File: config.mk
export PLATFORM = ihp-sg13g2
export DESIGN_NAME = imem_dual_arbiter
export DESIGN_NICKNAME = d
export VERILOG_FILES = /design/src/rtl/imem_dual_arbiter.sv
export SDC_FILE = /design/constraint.sdc
export NUM_CORES = 1
export LEC_CHECK = 0
export ABC_AREA = 1
export BUFFER_PORTS_ARGS = -buffer_cell sg13g2_buf_4
export CAP_MARGIN = 20
export CORE_MARGIN = 24
export CORE_UTILIZATION = 44
export CTS_CLUSTER_DIAMETER = 30
export DETAILED_ROUTE_END_ITERATION = 10
export GPL_TIMING_DRIVEN = 0
export PLACE_DENSITY = 0.81
export SETUP_SLACK_MARGIN = 0.3
export SLEW_MARGIN = 20
export SYNTH_ARGS = -nofsm -noshare
export SYNTH_HDL_FRONTEND = slang
export SYNTH_SLANG_ARGS = --single-unit
File: constraint.sdc
create_clock -name clock -period 2 [get_ports clock]
set_input_delay 0.2 -clock clock [delete_from_list [all_inputs] [get_ports clock]]
set_output_delay 0.2 -clock clock [all_outputs]
set_load 0.1 [all_outputs]
File: src/rtl/imem_dual_arbiter.sv
// imem_dual_arbiter: shares one instruction-memory read port between two
// core copies. Round-robin grant, fixed-latency pipelined memory and
// tag-routed responses. The optional lockstep divergence checker is built
// only when LOCKSTEP_CHECK_EN is defined; otherwise diverge/diverge_idx are 0.
module imem_dual_arbiter #(
    parameter int ADDR_W   = 32,
    parameter int DATA_W   = 32,
    parameter int MEM_LAT  = 1,
    parameter int CNT_W    = 16,
    parameter int SKEW_MAX = 2
) (
    input  logic              clock,
    input  logic              reset_n,
    input  logic [1:0]        req_valid,
    input  logic [ADDR_W-1:0] req_addr [2],
    output logic [1:0]        req_ready,
    output logic [1:0]        resp_valid,
    output logic [DATA_W-1:0] resp_data,
    output logic              mem_req_valid,
    output logic [ADDR_W-1:0] mem_req_addr,
    input  logic              mem_req_ready,
    input  logic [DATA_W-1:0] mem_resp_data,
    output logic [CNT_W-1:0]  grant_cnt0,
    output logic [CNT_W-1:0]  grant_cnt1,
    output logic              diverge,
    output logic [CNT_W-1:0]  diverge_idx
);

    if (MEM_LAT < 1 || MEM_LAT > 4 || SKEW_MAX < 0) begin : g_bad_param
        $error("imem_dual_arbiter: MEM_LAT must be 1..4 and SKEW_MAX non-negative");
    end

    logic               last_grant;
    logic               cand_valid;
    logic               cand_k;
    logic               transfer;
    logic [MEM_LAT-1:0] tag_v;
    logic [MEM_LAT-1:0] tag_k;
    logic [CNT_W-1:0]   cnt_next0;
    logic [CNT_W-1:0]   cnt_next1;

    // Candidate selection: round-robin on a tie, memory port mirrors the candidate.
    always_comb begin
        cand_valid    = reset_n && (req_valid != 2'b00);
        cand_k        = (req_valid == 2'b11) ? ~last_grant : req_valid[1];
        mem_req_valid = cand_valid;
        mem_req_addr  = cand_valid ? req_addr[cand_k] : '0;
        transfer      = cand_valid && mem_req_ready;
        req_ready     = 2'b00;
        if (transfer) begin
            req_ready = cand_k ? 2'b10 : 2'b01;
        end
    end

    // Saturating next values of the grant counters, shared with the lockstep checker.
    always_comb begin
        cnt_next0 = grant_cnt0;
        cnt_next1 = grant_cnt1;
        if (transfer && !cand_k && grant_cnt0 != '1) begin
            cnt_next0 = grant_cnt0 + 1'b1;
        end
        if (transfer && cand_k && grant_cnt1 != '1) begin
            cnt_next1 = grant_cnt1 + 1'b1;
        end
    end

    // Arbitration history and grant counters.
    always_ff @(posedge clock or negedge reset_n) begin
        if (!reset_n) begin
            last_grant <= 1'b1;
            grant_cnt0 <= '0;
            grant_cnt1 <= '0;
        end else begin
            if (transfer) begin
                last_grant <= cand_k;
            end
            grant_cnt0 <= cnt_next0;
            grant_cnt1 <= cnt_next1;
        end
    end

    // Tag pipeline tracking which requester owns each in-flight read.
    always_ff @(posedge clock or negedge reset_n) begin
        if (!reset_n) begin
            tag_v <= '0;
            tag_k <= '0;
        end else begin
            tag_v[0] <= transfer;
            tag_k[0] <= cand_k;
            for (int unsigned i = 1; i < MEM_LAT; i++) begin
                tag_v[i] <= tag_v[i-1];
                tag_k[i] <= tag_k[i-1];
            end
        end
    end

    // Route memory data to the owner of the read completing this cycle.
    always_comb begin
        resp_valid = 2'b00;
        resp_data  = '0;
        if (tag_v[MEM_LAT-1]) begin
            resp_valid = tag_k[MEM_LAT-1] ? 2'b10 : 2'b01;
            resp_data  = mem_resp_data;
        end
    end

`ifdef LOCKSTEP_CHECK_EN
    logic [ADDR_W-1:0] last_addr0;
    logic [ADDR_W-1:0] last_addr1;
    logic [ADDR_W-1:0] addr_next0;
    logic [ADDR_W-1:0] addr_next1;
    logic [CNT_W-1:0]  skew;
    logic [CNT_W-1:0]  cnt_max;

    // Post-transfer view of addresses and counter skew used by the checker.
    always_comb begin
        addr_next0 = (transfer && !cand_k) ? req_addr[0] : last_addr0;
        addr_next1 = (transfer &&  cand_k) ? req_addr[1] : last_addr1;
        if (cnt_next0 >= cnt_next1) begin
            skew    = cnt_next0 - cnt_next1;
            cnt_max = cnt_next0;
        end else begin
            skew    = cnt_next1 - cnt_next0;
            cnt_max = cnt_next1;
        end
    end

    // Sticky divergence flag: records only the first mismatch or excess skew.
    always_ff @(posedge clock or negedge reset_n) begin
        if (!reset_n) begin
            last_addr0  <= '0;
            last_addr1  <= '0;
            diverge     <= 1'b0;
            diverge_idx <= '0;
        end else begin
            last_addr0 <= addr_next0;
            last_addr1 <= addr_next1;
            if (transfer && !diverge) begin
                if (cnt_next0 == cnt_next1 && cnt_next0 != '0 && addr_next0 != addr_next1) begin
                    diverge     <= 1'b1;
                    diverge_idx <= cnt_next0;
                end else if (skew > CNT_W'(SKEW_MAX)) begin
                    diverge     <= 1'b1;
                    diverge_idx <= cnt_max;
                end
            end
        end
    end
`else
    assign diverge     = 1'b0;
    assign diverge_idx = '0;
`endif

endmodule
File: ihp-sg13g2_excerpts/config.mk
# Excerpt of ihp-sg13g2/config.mk
# A value set with ?= is a default, which the design's own settings replace.
export DONT_USE_CELLS += \
sg13g2_lgcp_1 \
sg13g2_sighold \
sg13g2_slgcp_1 \
sg13g2_dfrbp_2
export MIN_ROUTING_LAYER    ?= Metal2
export MAX_ROUTING_LAYER    ?= Metal5
File: ihp-sg13g2_excerpts/tech.lef
# Excerpt of ihp-sg13g2/lef/sg13g2_tech.lef
LAYER Metal2
  TYPE ROUTING ;
  DIRECTION VERTICAL ;
  PITCH 0.48 ;
  WIDTH 0.20 ;
END Metal2
LAYER Metal3
  TYPE ROUTING ;
  DIRECTION HORIZONTAL ;
  PITCH 0.42 ;
  WIDTH 0.20 ;
END Metal3
LAYER Metal4
  TYPE ROUTING ;
  DIRECTION VERTICAL ;
  PITCH 0.48 ;
  WIDTH 0.20 ;
END Metal4
LAYER Metal5
  TYPE ROUTING ;
  DIRECTION HORIZONTAL ;
  PITCH 0.42 ;
  WIDTH 0.20 ;
END Metal5
# Excerpt of ihp-sg13g2/lef/sg13g2_stdcell.lef
SITE CoreSite
  CLASS CORE ;
  SIZE 0.48 BY 3.78 ;
END CoreSite
File: ihp-sg13g2_excerpts/setRC.tcl
# Excerpt of ihp-sg13g2/setRC.tcl
# Resistance in kohm and capacitance in pF, per um of wire. Final timing uses extracted values instead.
set_layer_rc -layer Metal2 -resistance 2.53519E-03 -capacitance 1.69121E-04
set_layer_rc -layer Metal3 -resistance 1.54329E-03 -capacitance 1.82832E-04
set_layer_rc -layer Metal4 -resistance 6.31424E-04 -capacitance 1.66454E-04
set_layer_rc -layer Metal5 -resistance 6.84051E-04 -capacitance 8.57431E-05
set_wire_rc -signal -resistance 2.07259E-03 -capacitance 1.73072E-04
set_wire_rc -clock -resistance 2.48603E-03 -capacitance 1.44812E-04
File: ihp-sg13g2_excerpts/cells.lib
/* An excerpt, not the whole library; the values are those that the flow read. It holds, for a
   selection of cell families, the type with the most instances after synthesis of run 1. It also
   covers part of the worst setup path after synthesis of run 1. Delay tables are given for some
   arcs of that path. Everything else is left out. */
/* ihp-sg13g2/lib/sg13g2_stdcell_typ_1p20V_25C.lib */
library (sg13g2_stdcell_typ_1p20V_25C) {
  delay_model : table_lookup;
  capacitive_load_unit (1,pf);
  leakage_power_unit : "1pW";
  time_unit : "1ns";
  voltage_unit : "1V";
  nom_temperature : 25;
  nom_voltage : 1.2;
  operating_conditions (sg13g2_stdcell_typ_1p20V_25C) {
    process : 1;
    temperature : 25;
    voltage : 1.2;
  }
  lu_table_template (TIMING_DELAY_7x7ds1) {
    variable_1 : input_net_transition;
    variable_2 : total_output_net_capacitance;
  }
  cell (sg13g2_a21oi_1) {
    area : 9.072;
    cell_leakage_power : 114.477;
    pin (Y) {
      direction : "output";
      function : "!((A1*A2)+B1)";
    }
    pin (A1) {
      direction : "input";
      capacitance : 0.00301392;
    }
    pin (A2) {
      direction : "input";
      capacitance : 0.00304949;
    }
    pin (B1) {
      direction : "input";
      capacitance : 0.00287829;
    }
  }
  cell (sg13g2_buf_4) {
    area : 14.5152;
    pin (X) {
      direction : "output";
      function : "A";
      timing () {
        related_pin : "A";
        timing_sense : positive_unate;
        timing_type : combinational;
        cell_fall (TIMING_DELAY_7x7ds1) {
          index_1 ("0.0186, 0.0966, 0.174, 0.3294, 0.6408, 1.263, 2.5074");
          index_2 ("0.001, 0.0936, 0.156, 0.2592, 0.432, 0.72, 1.2");
          values ( \
            "0.0624446, 0.126646, 0.162059, 0.219971, 0.3164, 0.47678, 0.744084", \
            "0.0998451, 0.165055, 0.200625, 0.258456, 0.354944, 0.515315, 0.782426", \
            "0.124525, 0.191821, 0.227359, 0.285247, 0.381483, 0.541902, 0.809068", \
            "0.159644, 0.231784, 0.267445, 0.325087, 0.421314, 0.581694, 0.848629", \
            "0.206049, 0.287523, 0.324136, 0.381138, 0.476863, 0.636349, 0.903047", \
            "0.260422, 0.356317, 0.393672, 0.451581, 0.546171, 0.704788, 0.970741", \
            "0.316414, 0.433542, 0.476436, 0.536923, 0.632485, 0.792146, 1.05667" \
          );
        }
      }
    }
    pin (A) {
      direction : "input";
      capacitance : 0.00370215;
    }
  }
  cell (sg13g2_inv_1) {
    area : 5.4432;
    cell_leakage_power : 63.0032;
    pin (Y) {
      direction : "output";
      function : "!(A)";
    }
    pin (A) {
      direction : "input";
      capacitance : 0.00286745;
    }
  }
  cell (sg13g2_nand2_1) {
    area : 7.2576;
    cell_leakage_power : 81.2456;
    pin (Y) {
      direction : "output";
      function : "!(A*B)";
    }
    pin (A) {
      direction : "input";
      capacitance : 0.00288593;
    }
    pin (B) {
      direction : "input";
      capacitance : 0.00297812;
    }
  }
  cell (sg13g2_nand2_2) {
    area : 10.8864;
    pin (Y) {
      direction : "output";
      function : "!(A*B)";
      timing () {
        related_pin : "A";
        timing_sense : negative_unate;
        timing_type : combinational;
        cell_rise (TIMING_DELAY_7x7ds1) {
          index_1 ("0.0186, 0.0966, 0.174, 0.3294, 0.6408, 1.263, 2.5074");
          index_2 ("0.001, 0.0468, 0.078, 0.1296, 0.216, 0.36, 0.6");
          values ( \
            "0.0204448, 0.0866931, 0.130066, 0.201709, 0.321519, 0.521535, 0.854174", \
            "0.0389719, 0.129352, 0.17423, 0.246253, 0.366263, 0.566894, 0.898911", \
            "0.0479238, 0.162963, 0.213153, 0.287989, 0.408361, 0.608127, 0.94122", \
            "0.0586559, 0.215349, 0.278572, 0.365618, 0.493871, 0.696396, 1.0294", \
            "0.0700427, 0.290943, 0.376267, 0.490198, 0.644725, 0.866484, 1.20814", \
            "0.0791267, 0.387389, 0.510154, 0.665455, 0.870482, 1.14542, 1.53377", \
            "0.0791996, 0.503868, 0.678895, 0.90381, 1.19155, 1.56492, 2.05927" \
          );
        }
      }
    }
    pin (A) {
      direction : "input";
      capacitance : 0.00559162;
    }
    pin (B) {
      direction : "input";
      capacitance : 0.00571313;
    }
  }
  cell (sg13g2_nor3_2) {
    area : 16.3296;
    pin (Y) {
      direction : "output";
      function : "!(A+B+C)";
      timing () {
        related_pin : "C";
        timing_sense : negative_unate;
        timing_type : combinational;
        cell_rise (TIMING_DELAY_7x7ds1) {
          index_1 ("0.0186, 0.0966, 0.174, 0.3294, 0.6408, 1.263, 2.5074");
          index_2 ("0.001, 0.0468, 0.078, 0.1296, 0.216, 0.36, 0.6");
          values ( \
            "0.0462979, 0.253526, 0.390759, 0.617562, 0.997037, 1.62928, 2.68308", \
            "0.0695274, 0.282839, 0.420789, 0.648393, 1.02916, 1.66096, 2.71514", \
            "0.0837911, 0.313448, 0.451341, 0.678827, 1.05892, 1.69223, 2.74592", \
            "0.103388, 0.372808, 0.514885, 0.74282, 1.1224, 1.75539, 2.80949", \
            "0.131708, 0.469908, 0.631673, 0.872589, 1.25616, 1.88833, 2.94145", \
            "0.171893, 0.606864, 0.806901, 1.08925, 1.50625, 2.1514, 3.20189", \
            "0.229713, 0.794729, 1.05377, 1.40776, 1.91268, 2.63493, 3.73142" \
          );
        }
      }
    }
    pin (A) {
      direction : "input";
      capacitance : 0.00575969;
    }
    pin (B) {
      direction : "input";
      capacitance : 0.0057518;
    }
    pin (C) {
      direction : "input";
      capacitance : 0.00557185;
    }
  }
  cell (sg13g2_o21ai_1) {
    area : 9.072;
    cell_leakage_power : 126.64;
    pin (Y) {
      direction : "output";
      function : "!((A1+A2)*B1)";
    }
    pin (A1) {
      direction : "input";
      capacitance : 0.00337155;
    }
    pin (A2) {
      direction : "input";
      capacitance : 0.0033406;
    }
    pin (B1) {
      direction : "input";
      capacitance : 0.00320963;
    }
  }
}
# Cells and area after synthesis of run 1, for the excerpt's cell types
# synth_cell_usage
lib_cell	count	area_um2
inv_1	100	544.3
nand2_1	96	696.7
o21ai_1	37	335.7
a21oi_1	36	326.6
nand2_2	14	152.4
nor3_2	6	98.0
buf_4	2	29.0
types not in the excerpt (14)	148	2728.9
total	439	4911.6

# Slew, load and delay along the worst setup path after synthesis of run 1
# No wires, ideal clock.
# synth_path_start
kind	register to register
launch_clock_arrival_ns	0.0000
# synth_arcs
lib_cell	arc	edges	in_slew_ns	fanout	load_cap_pF	arc_delay_ns
dfrbpq_1	CLK to Q	rise to rise	0.0000	5	0.1200	0.4805
nand2_2	B to Y	rise to fall	0.4907	3	0.0116	0.1443
nor3_2	C to Y	fall to rise	0.1115	2	0.0058	0.0951
nand4_1	A to Y	rise to fall	0.0868	3	0.0111	0.1635
nor3_2	C to Y	fall to rise	0.2069	2	0.0080	0.1244
nand4_1	A to Y	rise to fall	0.1128	4	0.0156	0.2101
nor3_2	C to Y	fall to rise	0.2529	4	0.0118	0.1529
nand3_1	A to Y	rise to fall	0.1409	1	0.0036	0.0967
buf_4	A to X	fall to fall	0.1116	10	0.0318	0.1265
nand2_2	A to Y	fall to rise	0.0416	2	0.0116	0.0429
buf_8	A to X	rise to rise	0.0473	10	0.0568	0.0918
nand2_2	A to Y	rise to fall	0.0424	1	0.0028	0.0385
nand2_1	A to Y	fall to rise	0.0730	1	0.0014	0.0388
# synth_path_end
t_arrival_ns	1.8060
required_ns	1.8783
slack_ns	0.0724

==> results of run 1 <==
flip-flops by register name, summed over array words and instances (netlist names):
signal	count
grant_cnt0	16
grant_cnt1	16
last_grant	1
tag_k	1
tag_v	1
power breakdown:
group	total, uW	switching, uW	internal [uW]
sequential	1080	41.7	1040
combinational	1140	791	351
clock	384	200	184
total	2610	1030	1580
cells by family (layout without fill, tap and decap cells):
family                 after synthesis  after routing
AND/OR/NAND/NOR                    181            181
flip-flops                          35             35
other                                1             17
XOR/XNOR                            11             11
AO/OA/AOI/OAI                       73             73
buffers and inverters              138            458
cell usage in the layout (no fill, tap or decap), types with 6 or more instances in the layout:
cell type,synthesis,layout
o21ai_1,37,37
buf_2,2,20
xnor2_1,6,6
nand3_1,30,30
buf_8,1,12
buf_1,33,108
inv_1,100,101
nor2_1,21,13
dfrbpq_2,0,14
buf_4,2,210
nor2_2,0,8
nand2_2,14,40
a21oi_2,0,13
a21oi_1,36,23
dfrbpq_1,35,21
nor3_2,6,7
nand2_1,96,70
tielo,1,17
layout make-up:
cell class                      count  area (um2)  share of cell area (%)
Buffer                             38         347                    3.68
Clock buffer                       11         145                    1.54
Sequential cell                    35        1740                    18.5
Inverter                          100         555                    5.90
Timing Repair Buffer              304        3940                    41.9
Multi-Input combinational cell    265        2540                    26.9
Tie cell                           17         123                    1.31
Clock inverter                      5        27.2                   0.289
critical path, cell delays in order, from the launching register on:
cell,delay [ps]
dfrbpq_2,210
nand2_2,60
nor3_2,110
nand4_1,180
buf_1,120
buf_1,70
buf_1,60
buf_1,60
buf_1,60
buf_1,70
buf_1,70
buf_1,60
buf_1,60
buf_1,60
buf_2,80
nor2_2,60
inv_2,40
nor3_2,120
buf_2,130
a21oi_2,60
nor2b_1,60
nand3_1,110
nand2_1,90
routing by layer:
metal / vias to the layer above / global-route usage (%) / part of all wire, %
Metal1: 1994 / - / -
Metal2: 1985 / 32.3 / 55
Metal3: 218 / 16.4 / 39
Metal4: 2 / 0.519 / 6.7
Metal5: - / 0 / 0.075
metrics by stage:
step                worst slack [ps]  hold slack (ps)  cells  setup TNS [ps]
finish                          -134              130    775            -854
global route                    -227              117    775           -2080
CTS                              170              131    763               0
detailed placement              -158              291    682           -1200
global placement                 273              286    656               0
floorplan                        267              274    455               0
worst paths after layout:
check	from	endpoint	slack, ps
setup reg to reg	grant_cnt0[0]$_DFFE_PN0P_	grant_cnt0[11]$_DFFE_PN0P_	-130
min in group asynchronous	reset_n	grant_cnt0[15]$_DFFE_PN0P_	330
max in group asynchronous	reset_n	grant_cnt0[4]$_DFFE_PN0P_	1320
hold reg to reg	grant_cnt1[12]$_DFFE_PN0P_	grant_cnt1[12]$_DFFE_PN0P_	320
hold / removal	mem_req_ready	tag_v$_DFF_PN0_	130
setup / recovery	grant_cnt0[0]$_DFFE_PN0P_	grant_cnt0[11]$_DFFE_PN0P_	-130
timing repair:
action	in CTS	in global routing
hold buffers	0	0
hold endpoints to repair	0	0
gates cloned	0	0
setup buffers	65	12
endpoints found under the setup margin	46	59
pin swaps	29	33
resized for setup	33	63
synthesized netlist by cell type, drive strengths merged:
cell    number  area share, %
inv        100             11
nand3b       2           0.52
tielo        1           0.15
xor2         5            1.5
dfrbpq      35             35
and2         2           0.37
nor2        21            3.1
a21oi       36            6.6
nand3       30            5.5
nor3         9            2.5
xnor2        6            1.8
nand2      110             17
o21ai       37            6.8
nand4        4           0.89
nor2b        3           0.55
buf         38            6.3
==> results.sh, run 1 <==
export IMPL_yosysUniqueCellTypes=21
export IMPL_io_pins=219
export IMPL_timing_final_crit_share_pct=107
export IMPL_cp_required_ps=2110
export IMPL_routed_via_density=5.42
export IMPL_detail_route_wl_per_cell_um=29.3
export IMPL_fin_nets=871
export IMPL_post_route_util_pct=87.4
export IMPL_clock_latency_ps=230
export IMPL_tightest_slew_ps=273
export IMPL_synth_xor_area_share_pct=3.25
export IMPL_violations="setup timing"
export IMPL_max_vdd_ir_drop_mv=4.18
export IMPL_wl_metal3_um=8800
export IMPL_grt_overflow=0
export IMPL_rows=27
export IMPL_clock_sinks=35
export IMPL_slew_viol_final=0
export IMPL_area_growth_pct=91.7
export IMPL_synth_simple_area_share_pct=30.8
export IMPL_drive_gt1_share_pct=42.7
export IMPL_numCtsBuffers=9
export IMPL_synth_comb_area_leader="simple AND/OR/NAND/NOR gates"
export IMPL_dr_wl_metal4_um=1520
export IMPL_die_h_um=154
export IMPL_worst_path_max_fanout=2
export IMPL_hold_class="in2reg"
export IMPL_hpwl_um=16300
export IMPL_fin_crit_ps=2130
export IMPL_finalPower_uw=2610
export IMPL_wl_um=22700
export IMPL_vias=4199
export IMPL_ys_seq_area_share_pct=34.9
export IMPL_timing_final_ws_setup_ps=-134
export IMPL_design_area_um2=9410
export IMPL_htreeDepth=3
export IMPL_core_area_um2=10800
export IMPL_grt_pass1_vias=3796
export IMPL_slew_headroom_pct=89.1
export IMPL_path_clk_slew_ps=50
export IMPL_cp_data_arrival_time_ps=2240
export IMPL_rsz0062_at_grt="yes"
export IMPL_avgSynthCellArea_um2=11.2
export IMPL_portBuffers=201
export IMPL_skew_ps=11.1
export IMPL_drv_fanout=0
export IMPL_nWellTaps=0
export IMPL_root_buffer="buf_4"
export IMPL_drt_antenna_violating_nets=0
export IMPL_drv_cap=0
export IMPL_grt_use_total_pct=11.8
export IMPL_syn_area_um2=4910
export IMPL_fmaxAchievable_ghz=0.469
export IMPL_fillerInstances=361
export IMPL_status="complete, but fails checks"
export IMPL_grt_max_degree=9
export IMPL_muxShareOfSynthArea_pct=0
export IMPL_yosys_register_bits=35
export IMPL_initial_utilization_pct=45.6
export IMPL_worst_setup_path_start_kind="flop"
export IMPL_drcViolationCount=0
export IMPL_placed_area_um2=8210
export IMPL_drt_first_pass_iters=4
export IMPL_setup_viol=15
export IMPL_antenna_found_initial=0
export IMPL_die_w_um=154
export IMPL_clockBufferDepth=2
export IMPL_p_leak_uw=0.192
export IMPL_syn_instance_count=439
export IMPL_yosys_warnings=1
export IMPL_power_density_nw_per_um2=277
export IMPL_grt_pass1_wl_um=30300
export IMPL_r2r_cells=22
export IMPL_die_area_um2=23600
export IMPL_hold_depth=3
export IMPL_path_class="reg2reg"
export IMPL_place_gp_congestion=0.632
export IMPL_finalHoldViolCount=0
export IMPL_synth_compound_area_share_pct=13.5
export IMPL_diodes=0
export IMPL_drt_metal2_wl_um=12400
export IMPL_critPathCaptureType="flop"
export IMPL_drtIter0Drc=296
export IMPL_cts_tree="built"
(Power assumes the default switching activity.)
==> inputs of run 2 (changes only) <==
--- a/config.mk
+++ b/config.mk
@@ -8,12 +8,14 @@
 export ABC_AREA = 1
 export BUFFER_PORTS_ARGS = -buffer_cell sg13g2_buf_4
 export CAP_MARGIN = 20
-export CORE_MARGIN = 24
+export CORE_ASPECT_RATIO = 0.6
+export CORE_MARGIN = 25
 export CORE_UTILIZATION = 44
 export CTS_CLUSTER_DIAMETER = 30
 export DETAILED_ROUTE_END_ITERATION = 10
 export GPL_TIMING_DRIVEN = 0
 export PLACE_DENSITY = 0.81
+export RECOVER_POWER = 25
 export SETUP_SLACK_MARGIN = 0.3
 export SLEW_MARGIN = 20
 export SYNTH_ARGS = -nofsm -noshare
==> results.sh, run 2 (same netlist as run 1, synthesis figures left out) <==
export IMPL_status="finished clean"
export IMPL_die_w_um=186
export IMPL_drtIter0Drc=364
export IMPL_fin_crit_ps=1950
export IMPL_power_switching_uw=1030
export IMPL_grt_max_degree=9
export IMPL_critPathCaptureType="flop"
export IMPL_drcViolationCount=0
export IMPL_skew_ps=11.3
export IMPL_rsz0062_at_grt="yes"
export IMPL_layoutNonFillerInstCount=774
export IMPL_slowest_stage="dfrbpq_2"
export IMPL_cp_data_arrival_time_ps=2050
export IMPL_drt_antenna_violating_nets=0
export IMPL_tightest_slew_ps=431
export IMPL_comb_power_share_pct=44.6
export IMPL_switching_share_pct=39.5
export IMPL_grt_overflow=0
export IMPL_worst_path_largest_cell_delay_ps=220
export IMPL_final_common_cell="buf_4"
export IMPL_vias=4132
export IMPL_reg_largest_list="grant_cnt0: 16 flops, grant_cnt1: 16 flops"
export IMPL_setup_viol=0
export IMPL_setup_tns_ps=0
export IMPL_portBuffers=201
export IMPL_slew_headroom_pct=82.8
export IMPL_dr_wl_metal4_um=1810
export IMPL_place_ws_ps=-168
export IMPL_grt_pass1_vias=3688
export IMPL_p_int_uw=1590
export IMPL_timing_hold_ws_ps=129
export IMPL_drive_gt1_share_pct=37.6
export IMPL_detail_route_wl_per_cell_um=29.0
export IMPL_wl_metal3_um=8930
export IMPL_crit_family="simple AND/OR/NAND/NOR gates"
export IMPL_core_area_um2=10800
export IMPL_routed_via_density=5.34
export IMPL_cp_required_ps=2110
export IMPL_wl_um=22400
export IMPL_power_density_nw_per_um2=282
export IMPL_layout_common_cells="196 x buf_4, 120 x buf_1, 103 x inv_1, 89 x nand2_1, 37 x o21ai_1"
export IMPL_grt_pass1_wl_um=28700
export IMPL_crit_chain="inv_4 -> nor3_2 -> nand4_1 -> nor3_2 -> nand4_1 -> buf_1 -> buf_1 -> buf_1 -> buf_2 -> buf_2 -> buf_2 -> buf_1 -> buf_2 -> buf_8 -> nor2_2 -> nor2_2 -> nor2_2 -> nand3_1 -> nand2_1"
export IMPL_drt_metal2_wl_um=11700
export IMPL_grt_use_total_pct=10.7
export IMPL_fmaxAchievable_ghz=0.514
export IMPL_drv_cap=0
export IMPL_die_h_um=132
export IMPL_nWellTaps=0
export IMPL_hpwl_um=16400
export IMPL_sequentialPowerShare_pct=41.2
export IMPL_path_clk_slew_ps=40
export IMPL_clock_latency_ps=230
export IMPL_hold_class="in2reg"
export IMPL_numCtsBuffers=9
export IMPL_hold_buffers=0
export IMPL_pwr_share_clk_pct=14.2
export IMPL_die_area_um2=24600
export IMPL_drt_first_pass_iters=5
export IMPL_drv_fanout=0
export IMPL_dp_cells=683
export IMPL_clockBufferDepth=2
export IMPL_worst_path_max_fanout=3
export IMPL_max_vdd_ir_drop_mv=9.58
export IMPL_fin_nets=870
export IMPL_cp_buffers_inverters=10
export IMPL_timing_final_crit_share_pct=97.3
export IMPL_place_gp_congestion=0.614
export IMPL_timing_final_ws_setup_ps=54.7
export IMPL_p_leak_uw=0.197
export IMPL_antenna_found_initial=0
export IMPL_clock_sinks=35
export IMPL_diodes=0
export IMPL_area_growth_pct=88.8
export IMPL_initial_utilization_pct=45.5
export IMPL_io_pins=219
export IMPL_rows=21
export IMPL_htreeDepth=3
export IMPL_path_class="reg2reg"
export IMPL_slew_viol_final=0
export IMPL_worst_setup_path_start_kind="flop"
export IMPL_root_buffer="buf_4"
export IMPL_cts_tree="built"
export IMPL_finalHoldViolCount=0
-- run 2: changes by cell type in the layout (fill, tap and decap cells not counted), moves of 3 or more --
cell | before | now
buf_4 | 210 | 196
buf_1 | 108 | 120
a21oi_2 | 13 | 10
nand2_2 | 40 | 21
a21oi_1 | 23 | 26
nand2_1 | 70 | 89
-- run 2: final timing paths --
check                                          startpoint                          to  slack, ps  depth (start not counted)
worst min-delay path                        mem_req_ready             tag_v$_DFF_PN0_        130                          3
max in group asynchronous                         reset_n             tag_k$_DFF_PN0_        980                          4
worst max register to register  grant_cnt0[2]$_DFFE_PN0P_  grant_cnt0[13]$_DFFE_PN0P_         50                         19
min in group asynchronous                         reset_n   grant_cnt0[9]$_DFFE_PN0P_        430                          2
worst max-delay path            grant_cnt0[2]$_DFFE_PN0P_  grant_cnt0[13]$_DFFE_PN0P_         50                         19
worst min register to register  grant_cnt1[8]$_DFFE_PN0P_   grant_cnt1[8]$_DFFE_PN0P_        300                          2
-- run 2: layer usage --
metal | vias up | share of wire (%) | GRT usage [%]
Metal2 | 1917 | 52 | 27.5
Metal5 | - | 0 | 0
Metal4 | 0 | 8.1 | 0.686
Metal1 | 2000 | - | -
Metal3 | 215 | 40 | 15.8
-- run 2: power groups by stage --
| stage | Clock (uW) | Sequential, uW | Combinational [uW] |
|---|---|---|---|
| 2_1_floorplan | 0 | 1300 | 494 |
| 3_5_place_dp | 0 | 1110 | 1050 |
| 3_3_place_gp | 0 | 1100 | 1020 |
| 4_1_cts | 369 | 1090 | 1110 |
| 5_1_grt | 408 | 1080 | 1230 |
| 6_report | 371 | 1080 | 1170 |
-- run 2: through the flow --
step                      utilization (%)  cell area [um2]  total power, uW
after CTS                            82.3             8880             2560
after floorplan                         -             5100             1800
final                                86.0             9280             2620
after global routing                 86.0             9280             2720
after detailed placement             76.2             8220             2150
after global placement               74.4             8020             2120
-- run 2: cell type report --
cell class / count / area [um2]
Clock buffer: 11 / 145
Clock inverter: 5 / 27.2
Inverter: 100 / 552
Timing Repair Buffer: 303 / 3890
Multi-Input combinational cell: 265 / 2440
Sequential cell: 35 / 1740
Buffer: 38 / 356
Tie cell: 17 / 123
Fill cell: 382 / 1510
-- run 2: tightest hold or removal path: cells and delay by family --
family / cells / cell delay, ps
simple gates: 1 / 40
buf+inv: 2 / 90
-- run 2: repair_timing --
action                     in CTS  in global routing
setup endpoints to repair      57                 57
setup buffers                  56                 19
resized for setup              22                 55
pin swaps                      12                 34
